===== src/rtl/stopwatch_control.sv =====
// Stopwatch front end: button conditioning, mode FSM and tenth-second tick prescaler.
// Optional lap/display-hold feature is enabled by defining STOPWATCH_LAP_EN.
module stopwatch_control #(
  parameter int unsigned CLK_HZ          = 50000000,
  parameter int unsigned TICK_HZ         = 10,
  parameter int unsigned DEBOUNCE_CYCLES = 1000000
) (
  input  logic       clk,
  input  logic       rst_n,
  input  logic       btn_start_n,
  input  logic       btn_pause_n,
  input  logic       btn_stop_n,
  input  logic       btn_reset_n,
`ifdef STOPWATCH_LAP_EN
  input  logic       btn_lap_n,
  output logic       display_hold,
`endif
  input  logic       wrap_i,
  output logic       count_en,
  output logic       count_clr,
  output logic       tick,
  output logic [1:0] state
);

  localparam int unsigned TICK_DIV = CLK_HZ / TICK_HZ;
  localparam int unsigned PW       = $clog2(TICK_DIV);
  localparam int unsigned DW       = (DEBOUNCE_CYCLES > 1) ? $clog2(DEBOUNCE_CYCLES) : 1;
`ifdef STOPWATCH_LAP_EN
  localparam int unsigned NB = 5;
`else
  localparam int unsigned NB = 4;
`endif

  typedef enum logic [1:0] {
    IDLE    = 2'b00,
    RUNNING = 2'b01,
    PAUSED  = 2'b10,
    STOPPED = 2'b11
  } state_t;

  logic [NB-1:0] btn_raw;
  logic [NB-1:0] sync1_q, sync2_q;
  logic [NB-1:0] db_lvl_q, db_lvl_d;
  logic [NB-1:0] press_q, press_d;
  logic [DW-1:0] db_cnt_q [NB];
  logic [DW-1:0] db_cnt_d [NB];

  state_t        state_q, state_d;
  logic [PW-1:0] presc_q, presc_d;
  logic          count_en_q, count_en_d;
  logic          count_clr_q, count_clr_d;
  logic          tick_q, tick_d;
  logic          p_start, p_pause, p_stop, p_reset;
  logic          enter_stopped;

  always_comb begin
`ifdef STOPWATCH_LAP_EN
    btn_raw = {btn_lap_n, btn_reset_n, btn_stop_n, btn_pause_n, btn_start_n};
`else
    btn_raw = {btn_reset_n, btn_stop_n, btn_pause_n, btn_start_n};
`endif
  end

  // Press pulse is registered on the same edge the debounced level falls.
  always_comb begin
    db_lvl_d = db_lvl_q;
    press_d  = '0;
    for (int unsigned i = 0; i < NB; i++) begin
      db_cnt_d[i] = '0;
      if (sync2_q[i] != db_lvl_q[i]) begin
        if (db_cnt_q[i] == DW'(DEBOUNCE_CYCLES - 1)) begin
          db_lvl_d[i] = sync2_q[i];
          press_d[i]  = ~sync2_q[i];
        end else begin
          db_cnt_d[i] = db_cnt_q[i] + 1'b1;
        end
      end
    end
  end

  always_comb begin
    p_start = press_q[0];
    p_pause = press_q[1];
    p_stop  = press_q[2];
    p_reset = press_q[3];
  end

  always_comb begin
    state_d     = state_q;
    count_clr_d = 1'b0;
    if (p_reset) begin
      state_d     = IDLE;
      count_clr_d = 1'b1;
    end else begin
      case (state_q)
        IDLE:    if (p_start) state_d = RUNNING;
        RUNNING: begin
          if (p_stop || wrap_i) state_d = STOPPED;
          else if (p_pause)     state_d = PAUSED;
        end
        PAUSED: begin
          if (p_stop)       state_d = STOPPED;
          else if (p_start) state_d = RUNNING;
        end
        default: state_d = state_q;
      endcase
    end

    enter_stopped = (state_d == STOPPED) && (state_q != STOPPED);

    // Advance on edges leaving a RUNNING cycle, so a pause keeps the partial interval.
    presc_d = presc_q;
    if (count_clr_d || enter_stopped) begin
      presc_d = '0;
    end else if (state_q == RUNNING) begin
      presc_d = (presc_q == PW'(TICK_DIV - 1)) ? '0 : presc_q + 1'b1;
    end

    tick_d     = (state_d == RUNNING) && (presc_d == PW'(TICK_DIV - 1));
    count_en_d = (state_d == RUNNING);
  end

  always_ff @(posedge clk or negedge rst_n) begin
    if (!rst_n) begin
      sync1_q     <= '1;
      sync2_q     <= '1;
      db_lvl_q    <= '1;
      press_q     <= '0;
      for (int unsigned i = 0; i < NB; i++) db_cnt_q[i] <= '0;
      state_q     <= IDLE;
      presc_q     <= '0;
      count_en_q  <= 1'b0;
      count_clr_q <= 1'b0;
      tick_q      <= 1'b0;
    end else begin
      sync1_q     <= btn_raw;
      sync2_q     <= sync1_q;
      db_lvl_q    <= db_lvl_d;
      press_q     <= press_d;
      for (int unsigned i = 0; i < NB; i++) db_cnt_q[i] <= db_cnt_d[i];
      state_q     <= state_d;
      presc_q     <= presc_d;
      count_en_q  <= count_en_d;
      count_clr_q <= count_clr_d;
      tick_q      <= tick_d;
    end
  end

`ifdef STOPWATCH_LAP_EN
  logic hold_q, hold_d;

  always_comb begin
    hold_d = hold_q;
    if (p_reset || enter_stopped) begin
      hold_d = 1'b0;
    end else if (press_q[4]) begin
      if (state_q == RUNNING)     hold_d = ~hold_q;
      else if (state_q == PAUSED) hold_d = 1'b0;
    end
  end

  always_ff @(posedge clk or negedge rst_n) begin
    if (!rst_n) hold_q <= 1'b0;
    else        hold_q <= hold_d;
  end

  assign display_hold = hold_q;
`endif

  assign count_en  = count_en_q;
  assign count_clr = count_clr_q;
  assign tick      = tick_q;
  assign state     = state_q;

endmodule


===== config.mk =====
export PLATFORM = ihp-sg13g2
export DESIGN_NAME = stopwatch_control
export DESIGN_NICKNAME = d
export VERILOG_FILES = /design/src/rtl/stopwatch_control.sv
export SDC_FILE = /design/constraint.sdc
export NUM_CORES = 1
export LEC_CHECK = 0
export ABC_CLOCK_PERIOD_IN_PS = 3200
export BUFFER_PORTS_ARGS = -buffer_cell sg13g2_buf_2
export CAP_MARGIN = 10
export CORE_MARGIN = 20
export CORE_UTILIZATION = 50
export CTS_CLUSTER_SIZE = 7
export DETAILED_ROUTE_END_ITERATION = 12
export PLACE_DENSITY_LB_ADDON = 0.1
export SETUP_SLACK_MARGIN = 0.4
export SYNTH_ARGS = -nofsm -noshare
export SYNTH_HDL_FRONTEND = slang
export SYNTH_SLANG_ARGS = --single-unit

===== constraint.sdc =====
create_clock -name clk -period 3.2 [get_ports clk]
set_input_delay 0.32 -clock clk [delete_from_list [all_inputs] [get_ports clk]]
set_output_delay 0.32 -clock clk [all_outputs]
set_load 0.01 [all_outputs]

==> results of run 1 <==
layout make-up:
type | count | area share, %
Clock buffer | 49 | 12.05
Clock inverter | 4 | 0.1745
Inverter | 27 | 1.178
Multi-Input combinational cell | 420 | 35.55
Sequential cell | 124 | 48.68
Timing Repair Buffer | 38 | 2.370
cells in the mapped netlist, types with 2 or more instances:
| cell | n | area (um2) |
|---|---|---|
| and3_1 | 4 | 50.80 |
| dfrbpq_1 | 124 | 6075 |
| nand4_1 | 32 | 348.4 |
| buf_8 | 3 | 70.76 |
| buf_1 | 25 | 181.4 |
| nand3_1 | 30 | 272.2 |
| xor2_1 | 51 | 740.3 |
| or3_1 | 2 | 25.40 |
| xnor2_1 | 47 | 682.2 |
| a21oi_1 | 3 | 27.22 |
| nor3_1 | 15 | 136.1 |
| buf_2 | 2 | 18.14 |
| inv_1 | 27 | 147.0 |
| and2_1 | 17 | 154.2 |
| or2_1 | 6 | 54.43 |
| nand2b_1 | 4 | 36.29 |
| nand3b_1 | 7 | 88.91 |
| nand2_1 | 40 | 290.3 |
| o21ai_1 | 4 | 36.29 |
| nor2_1 | 108 | 783.8 |
| buf_4 | 3 | 43.55 |
| a221oi_1 | 4 | 58.06 |
| nor4_1 | 10 | 108.9 |
| nor4_2 | 7 | 152.4 |
| nor2b_1 | 9 | 81.65 |
| and4_1 | 9 | 130.6 |
| mux2_1 | 5 | 90.72 |
metal layers:
layer   part of all wire, %  GRT usage [%]
Metal2                   53          14.94
Metal3                   44          9.721
Metal4                  2.5        0.07519
Metal5                 0.13              0
cell families after synthesis:
logic type,share of synthesized area (%)
multiplexers,0.8235
flip-flops,55.14
AO/OA/AOI/OAI,1.317
buffers and inverters,4.595
XOR/XNOR,12.91
AND/OR/NAND/NOR,25.21
registers in the layout, indices dropped and copies added, names as in the netlist:
signal     flops
db_lvl_q       4
sync1_q        4
count_clr      1
count_en       1
tick           1
db_cnt_q      80
presc_q       23
press_q        4
state          2
sync2_q        4
worst paths after layout:
check,endpoint,cells past startpoint
min in group asynchronous,db_cnt_q[12],1
worst max register to register,tick,7
worst max-delay path,tick,7
worst min register to register,sync2_q[3],0
worst min-delay path,sync1_q[2],2
max in group asynchronous,presc_q[9],5
through the flow:
stage / total power, mW / instance area [um2] / worst slack [ns] / hold WS (ns) / cells
2_1_floorplan: 2.217 / 11020 / 1.760 / 0.1836 / 605
3_3_place_gp: 2.252 / 10950 / 1.496 / 0.1846 / 609
3_5_place_dp: 2.254 / 10950 / 1.452 / 0.1842 / 609
4_1_cts: 4.328 / 12480 / 1.429 / 0.04343 / 662
5_1_grt: 4.416 / 12480 / 1.286 / 0.03222 / 662
6_report: 4.296 / 12480 / 1.386 / 0.06159 / 662
where the power goes:
group	switching, mW	total [mW]	internal, mW
Combinational	0.0474	0.0761	0.0287
Clock	0.576	2.06	1.48
Sequential	0.0267	2.16	2.13
worst max-delay path: stages (launching register included):
cell,delay [ns]
dfrbpq_1,0.24
nand3b_1,0.31
nor4_2,0.32
buf_1,0.20
nand4_1,0.15
xor2_1,0.15
nand4_1,0.16
nor4_2,0.15
==> impl_results.md, run 1 <==
* Status: finished, violations left
* Failing checks: fanout limit
* Initial core utilization at roughly 52%
* CTS root buffer: buf_8
* Most frequent cells in the layout: 124 x dfrbpq_1, 108 x nor2_1, 51 x xor2_1, 47 x xnor2_1, 40 x nand2_1
* Worst-margin pin slew at roughly 0.36 ns
* Syn avg cell area at roughly 18 um2
* First-pass GRT wire length at ~25000 um
* Vias at 4168
* Worst Hold Class: in -> reg
* Cell count after synthesis at just over 600
* Ports at 12
* Antenna Nets Post-Route at 0
* Clk_skew at between 0.005 and 0.006 ns
* Crit start category: register
* I/O Buffers at 11
* Clk slew on worst S/H paths at 0.02 ns
* Post-Syn Area at 0.01102 mm2
* Area of all sequential standard cells at about 0.006 mm2
* CP Max Fanout at 8
* Number of synthesis warnings at 1
* Slew Limit Headroom at 85.57%
* Netlist cell types at 34
* Final GP Congestion at between 0.4 and 0.5
* Maximum vdd drop at about 2700 uV
* Num rows at 38
* Clock Sinks at between 100 and 150
* # H-tree levels at 5
* P_leak at between 600 and 700 nW
* Critical path class: reg -> reg
* WP data arrival at ~2.0 ns
* First-pass DRT Iterations at 5
* Full die area at ~0.036 mm2
* Largest net degree at the start of global routing at 17
* Iteration-0 DRC Markers at around 210
* Core Region at ~0.021 mm2
* Post-synth top flop: dfrbpq_1
* Post_cts resized at 0
* Max-fanout violation count at 1
* RSZ-0062 raised after global routing: no
* Core Util, Final at around three fifths
* Num CTS Buffers at between 40 and 50
* Max-slew violations at 0
* Cell Pwr Density at around 340 mW/mm2
* Gr usage total at approximately 6.0%
* Leading cell type in the layout, fill and taps excluded: dfrbpq_1
* Antenna violations before repair at 0
* Clk buf depth at 3
* FF+latch count, synth at 124
* Register area share after synthesis at 55.14%
* CP endpoint kind: register
* Shortest period the worst path allows at roughly 1.8 ns
* Post-CTS Setup Inserts at 0
* Reg-to-reg setup timing slack at between 1 and 1.5 ns
* RR Startpoint: state[1]
* Metal2 WL at ~8100 um
* Multi-input logic area at 0.004436 mm2
* Crit. Startpoint: state[1]
* WL Metal4 at around 380 um
* Chip height at between 150 and 200 um
* Die X at 188.4 um
* Final Hold Fails at 0
* Max Cap Viol at 0
* N_taps at 0
* Area Overhead vs Synth at 13.27%
* Crit path required time at roughly 3.4 ns
* Vias in the first global route at around 4300
* # hold bufs at CTS at 0
* Total wire length at ~15000 um
* DP HPWL at between 10000 and 15000 um
* Mean routed wirelength per cell at 22.78 um
* Latest clock arrival within the worst-skew pair at 0.37 ns
* Hold Startpoint: btn_stop_n
* Remaining DRCs at 0
* Diodes inserted at 0
* Post-route clock period utilization at between 50% and 60%
* Fill cells at 1083
* Synthesized Nets at roughly 600
* Fmax at between 500 and 600 MHz
* TritonCTS clock tree: built
* Vias per inst at 6.296
* GRT overflow at 0
* Setup TNS at 0 ns
* Nets@finish at between 600 and 700
* Fraction of layout cells with a size suffix above 1 at approximately 11%
* DR WL Metal3 at between 6000 and 7000 um
* Final setup violation count at 0
Power figures use the tool's default switching activity.
==> run 2: changes to the inputs <==
ABC_CLOCK_PERIOD_IN_PS = 1500   (was 3200)
clock period = 1.5 ns   (was 3.2 ns; I/O delays follow)
==> impl_results.md, run 2 (same netlist as run 1, synthesis figures left out) <==
* Status: finished, violations left
* Failing checks: fanout limit
* Initial core utilization at about half
* GRT overflow at 0
* Worst Hold Class: in -> reg
* CP Max Fanout at 3
* # H-tree levels at 5
* First-pass DRT Iterations at 4
* Antenna Nets Post-Route at 0
* Shortest period the worst path allows at 1.435 ns
* P_sw at 1.420 mW
* Top reg by flops: db_cnt_q
* Setup TNS at 0 ns
* Leading cell type in the layout, fill and taps excluded: buf_1
* Latest clock arrival within the worst-skew pair at 0.37 ns
* Slew Limit Headroom at 86.83%
* Clk buf depth at 3
* Placed insts at around 630
* Clk slew on worst S/H paths at 0.02 ns
* Full die area at between 0.03 and 0.04 mm2
* Vias in the first global route at about 4700
* Reg-to-reg setup timing slack at about 0.065 ns
* Remaining DRCs at 0
* P_leak at 560.9 nW
* CTS root buffer: buf_8
* Max-fanout violation count at 1
* Diodes inserted at 0
* Hold Startpoint: wrap_i
* Post-route setup slack at approximately 0.065 ns
* Fmax at between 600 and 700 MHz
* WHS at 0.1280 ns
* Vias per inst at 5.848
* Critical path class: reg -> reg
* WP data arrival at approximately 1.7 ns
* Ports at 12
* Internal power at around 7.8 mW
* Fraction of layout cells with a size suffix above 1 at 22.19%
* Combinational power share at between 2 and 3%
* Antenna violations before repair at 0
* Vias at around 4600
* Final setup violation count at 0
* Num rows at 38
* CP endpoint kind: register
* First-pass GRT wire length at 27190 um
* Reg2Reg Capture Point: tick
* Largest net degree at the start of global routing at 17
* Core Region at 0.02124 mm2
* Gr usage total at 6.378%
* Mean routed wirelength per cell at 21.51 um
* Total wire length at 16860 um
* DP HPWL at about 11000 um
* TritonCTS clock tree: built
* Clk pwr share at 47.7%
* Chip height at roughly 190 um
* Crit start category: register
* Hold Path Sink: state[0]
* Max Cap Viol at 0
* Most frequent cells in the layout: 107 x buf_1, 103 x dfrbpq_1, 99 x nor2_1, 51 x xor2_1, 47 x xnor2_1
* Max reg flops at 80
* Num CTS Buffers at slightly below 50
* Clk_skew at between 0.008 and 0.009 ns
* Sequential group share of total power at between 40% and 50%
* Max-slew violations at 0
* Fill cells at about 1000
* Iteration-0 DRC Markers at between 200 and 250
* Area Overhead vs Synth at 25.39%
* Largest registers: db_cnt_q (80), presc_q (23)
* Final GP Congestion at 0.4957
* N_taps at 0
* RSZ-0062 raised after global routing: yes
* Cell Pwr Density at roughly 670 mW/mm2
* Post-route clock period utilization at between 90 and 100%
* Crit path required time at between 1.5 and 2 ns
* Die X at ~190 um
* Worst-margin pin slew at roughly 0.33 ns
* I/O Buffers at 11
* RR Startpoint: presc_q[0]
* Clock Sinks at approximately 120
* Hold Path Cell Cnt at 3
* Maximum vdd drop at around 13000 uV
* Sw Share at between 10% and 20%
* Reg2reg path depth at 7
* Post-place setup slack at approximately 0.017 ns
* Final Hold Fails at 0
* Non-Filler Instances at 784
* Nets@finish at about 790
==> run 2: changes by cell type in the layout (fill, tap and decap cells not counted), moves of 9 or more <==
| cell | before | now |
|---|---|---|
| buf_1 | 27 | 107 |
| buf_2 | 11 | 40 |
| dfrbpq_1 | 124 | 103 |
| dfrbpq_2 | 0 | 21 |
| nand2_1 | 40 | 27 |
| nand2_2 | 0 | 13 |
| nor2_1 | 108 | 99 |
| nor2_2 | 0 | 9 |
==> run 2: metrics by stage <==
step	area, um2	utilization, %	power (mW)
2_1_floorplan	11090	-	4.738
5_1_grt	13810	65.05	9.505
3_3_place_gp	11210	52.77	4.823
4_1_cts	13360	62.94	9.278
6_report	13810	65.05	9.259
3_5_place_dp	11210	52.77	4.828
==> run 2: final cells by class <==
class	count	area [um2]	area share [%]
flip-flops and latches	124	6113	44.25
multi-input cells	420	4630	33.52
clock buffers	51	1519	10.99
repair buffers	158	1384	10.02
inverters	27	147.0	1.064
clock inverters	4	21.77	0.1576
==> run 2: critical path, cell delays in order, from the launching register on <==
cell and delay, ns:
dfrbpq_2 0.19, nand3b_1 0.17, nor4_2 0.21, buf_2 0.13, nand4_1 0.16, xor2_1 0.14, nand4_1 0.16, nor4_2 0.14
==> run 2: power groups by stage <==
stage                     Clock (mW)  Combinational [mW]  Sequential [mW]
after CTS                       4.46               0.215             4.60
after floorplan                    0               0.103             4.63
after global routing            4.63               0.262             4.61
final                           4.42               0.235             4.61
after global placement             0               0.186             4.64
after detailed placement           0               0.188             4.64
==> run 2: what timing repair did <==
action,CTS,global route
hold buffers,4,0
pin swaps,42,46
endpoints found under the setup margin,70,81
gates cloned,0,0
hold endpoints to repair,4,0
resized for setup,34,50
setup buffers,59,32
==> run 2: worst max-delay path by stage <==
| stage | slack [ns] | start | endpoint |
|---|---|---|---|
| after floorplan | 0.18 | state[1] | tick |
| after global placement | 0.09 | presc_q[13] | tick |
| after detailed placement | 0.02 | presc_q[13] | tick |
| after CTS | 0.10 | state[1] | tick |
| after global routing | -0.03 | presc_q[9] | tick |
| final | 0.06 | presc_q[0] | tick |
==> run 2: layer usage <==
layer | routed length (um) | GRT usage, % | vias up | part of all wire, %
Metal2 | 9306 | 16.04 | 2043 | 55
Metal3 | 7075 | 9.923 | 71 | 42
Metal1 | - | - | 2471 | -
Metal4 | 480 | 0.2632 | 0 | 2.8
Metal5 | 0 | 0 | - | 0
==> run 3: changes to the inputs <==
BUFFER_PORTS_ARGS = -buffer_cell sg13g2_buf_4   (was -buffer_cell sg13g2_buf_2)
==> impl_results.md, run 3 (same netlist as run 1, synthesis figures left out) <==
* Largest stage delay on the critical path at 0.21 ns
* Final setup violation count at 0
* Fin area at around 0.014 mm2
* Clk buf depth at 3
* Fmax at approximately 710 MHz
* RR Startpoint: presc_q[4]
* Crit path required time at between 1.5 and 2 ns
* Leading cell type in the layout, fill and taps excluded: buf_1
* Max-fanout violation count at 1
* Top reg by flops: db_cnt_q
* Num CTS Buffers at 49
* CP max stage cell: a221oi_1
* N_taps at 0
* Max Cap Viol at 0
* Largest registers: db_cnt_q (80), presc_q (23)
* RSZ-0062 raised after global routing: yes
* Status: finished, violations left
* Full die area at 0.03551 mm2
* Shortest period the worst path allows at between 1 and 1.5 ns
* Die X at 188.4 um
* Mean routed wirelength per cell at 22.09 um
* Worst Hold Class: in -> async
* Most frequent cells in the layout: 115 x buf_1, 100 x dfrbpq_1, 99 x nor2_1, 51 x xor2_1, 48 x buf_8
* Max-slew violations at 0
* Chip height at about 190 um
* Area Overhead vs Synth at 28.46%
* Maximum vdd drop at between 6000 and 7000 uV
* GRT overflow at 0
* # H-tree levels at 5
* Iteration-0 DRC Markers at 228
* Critical path class: reg -> reg
* Reg-to-reg setup timing slack at 0.09 ns
* Fraction of layout cells with a size suffix above 1 at 23.19%
* Reg2Reg Capture Point: tick
* Antenna violations before repair at 0
* First-pass GRT wire length at 28560 um
* Final Hold Fails at 0
* WP data arrival at between 1.5 and 2 ns
* CP top delay family: simple AND/OR/NAND/NOR gates
* Total power at approximately 9.3 mW
* Vias per inst at 5.843
* Clk slew on worst S/H paths at 0.02 ns
* CP Max Fanout at 7
* Vias in the first global route at 4810
* CTS root buffer: buf_8
* Clk_skew at around 0.0076 ns
* Nets@finish at 803
* Diodes inserted at 0
* Initial core utilization at 51.88%
* Placed inst area at approximately 0.011 mm2
* Worst path cell trace: nand4_1 > nor4_2 > buf_2 > nand3b_1 > a221oi_1 > nand4_1 > nor4_2
* Antenna Nets Post-Route at 0
* Cell Pwr Density at around 660 mW/mm2
* Reg2reg path depth at 7
* Core Util, Final at approximately 67%
* Vias at roughly 4700
* Gr usage total at under 10%
* Remaining DRCs at 0
* Crit start category: register
* I/O Buffers at 11
* Ports at 12
* Max reg flops at 80
* TritonCTS clock tree: built
* P_leak at 549.6 nW
* Slew Limit Headroom at between 80 and 90%
* Clock Sinks at ~120
* Post-route clock period utilization at 94.32%
* Failing checks: fanout limit
* Core Region at approximately 0.021 mm2
* Total wire length at 17720 um
* Largest net degree at the start of global routing at 17
* Buf+Inv Stages, Crit Path at 1
* CP endpoint kind: register
* First-pass DRT Iterations at 4
* Final GP Congestion at 0.5079
* Worst-margin pin slew at ~0.32 ns
* DP HPWL at between 10000 and 15000 um
* Latest clock arrival within the worst-skew pair at 0.37 ns
* Num rows at 38
[run 3: worst reg2reg max path, delay by kind of cell (launching register included)]
family | cells | stage delay [ns]
AO/OA/AOI/OAI | 1 | 0.21
buffers and inverters | 1 | 0.16
flip-flops | 1 | 0.18
AND/OR/NAND/NOR | 5 | 0.73
[run 3: area by class of cell]
cell class                 instances  area (um2)
clock buffer                      53        1533
clock inverter                     4       21.77
fill                             991        7083
inverter                          27       148.8
multi-input combinational        420        4630
sequential                       124        6118
timing repair buffer             174        1700
[run 3: power breakdown]
group | internal (mW) | switching [mW] | total (mW)
clock | 3.19 | 1.26 | 4.46
sequential | 4.57 | 0.0364 | 4.60
combinational | 0.104 | 0.143 | 0.247
[run 3: metrics by stage]
step / setup TNS (ns) / setup WS, ns / hold slack [ns] / instances
after global routing: -0.02293 / -0.02293 / 0.1306 / 802
after floorplan: 0 / 0.1836 / 0.1836 / 605
after detailed placement: 0 / 0.02181 / 0.1855 / 635
after CTS: 0 / 0.1037 / 0.1312 / 774
final: 0 / 0.08516 / 0.1340 / 802
after global placement: 0 / 0.08696 / 0.1844 / 635
[run 3: worst max path at each step]
stage               start  endpoint  cells past startpoint
2_1_floorplan    state[1]      tick                      9
3_3_place_gp     state[0]      tick                      8
3_5_place_dp   presc_q[0]      tick                      7
4_1_cts          state[1]      tick                      8
5_1_grt        presc_q[4]      tick                      7
6_report       presc_q[4]      tick                      7
[run 3: routing by layer]
| metal | vias to the layer above | GRT usage [%] | wire, um |
|---|---|---|---|
| Metal5 | - | 0 | 0 |
| Metal4 | 0 | 0 | 318 |
| Metal3 | 56 | 10.22 | 7343 |
| Metal2 | 2129 | 17.43 | 10060 |
| Metal1 | 2501 | - | - |
[run 3: timing repair]
action,CTS,global route
pin swaps,51,44
setup buffers,78,28
cloned,0,0
resized for setup,59,45
setup endpoints to repair,68,78
hold buffers,4,0
endpoints found under the hold margin,4,0
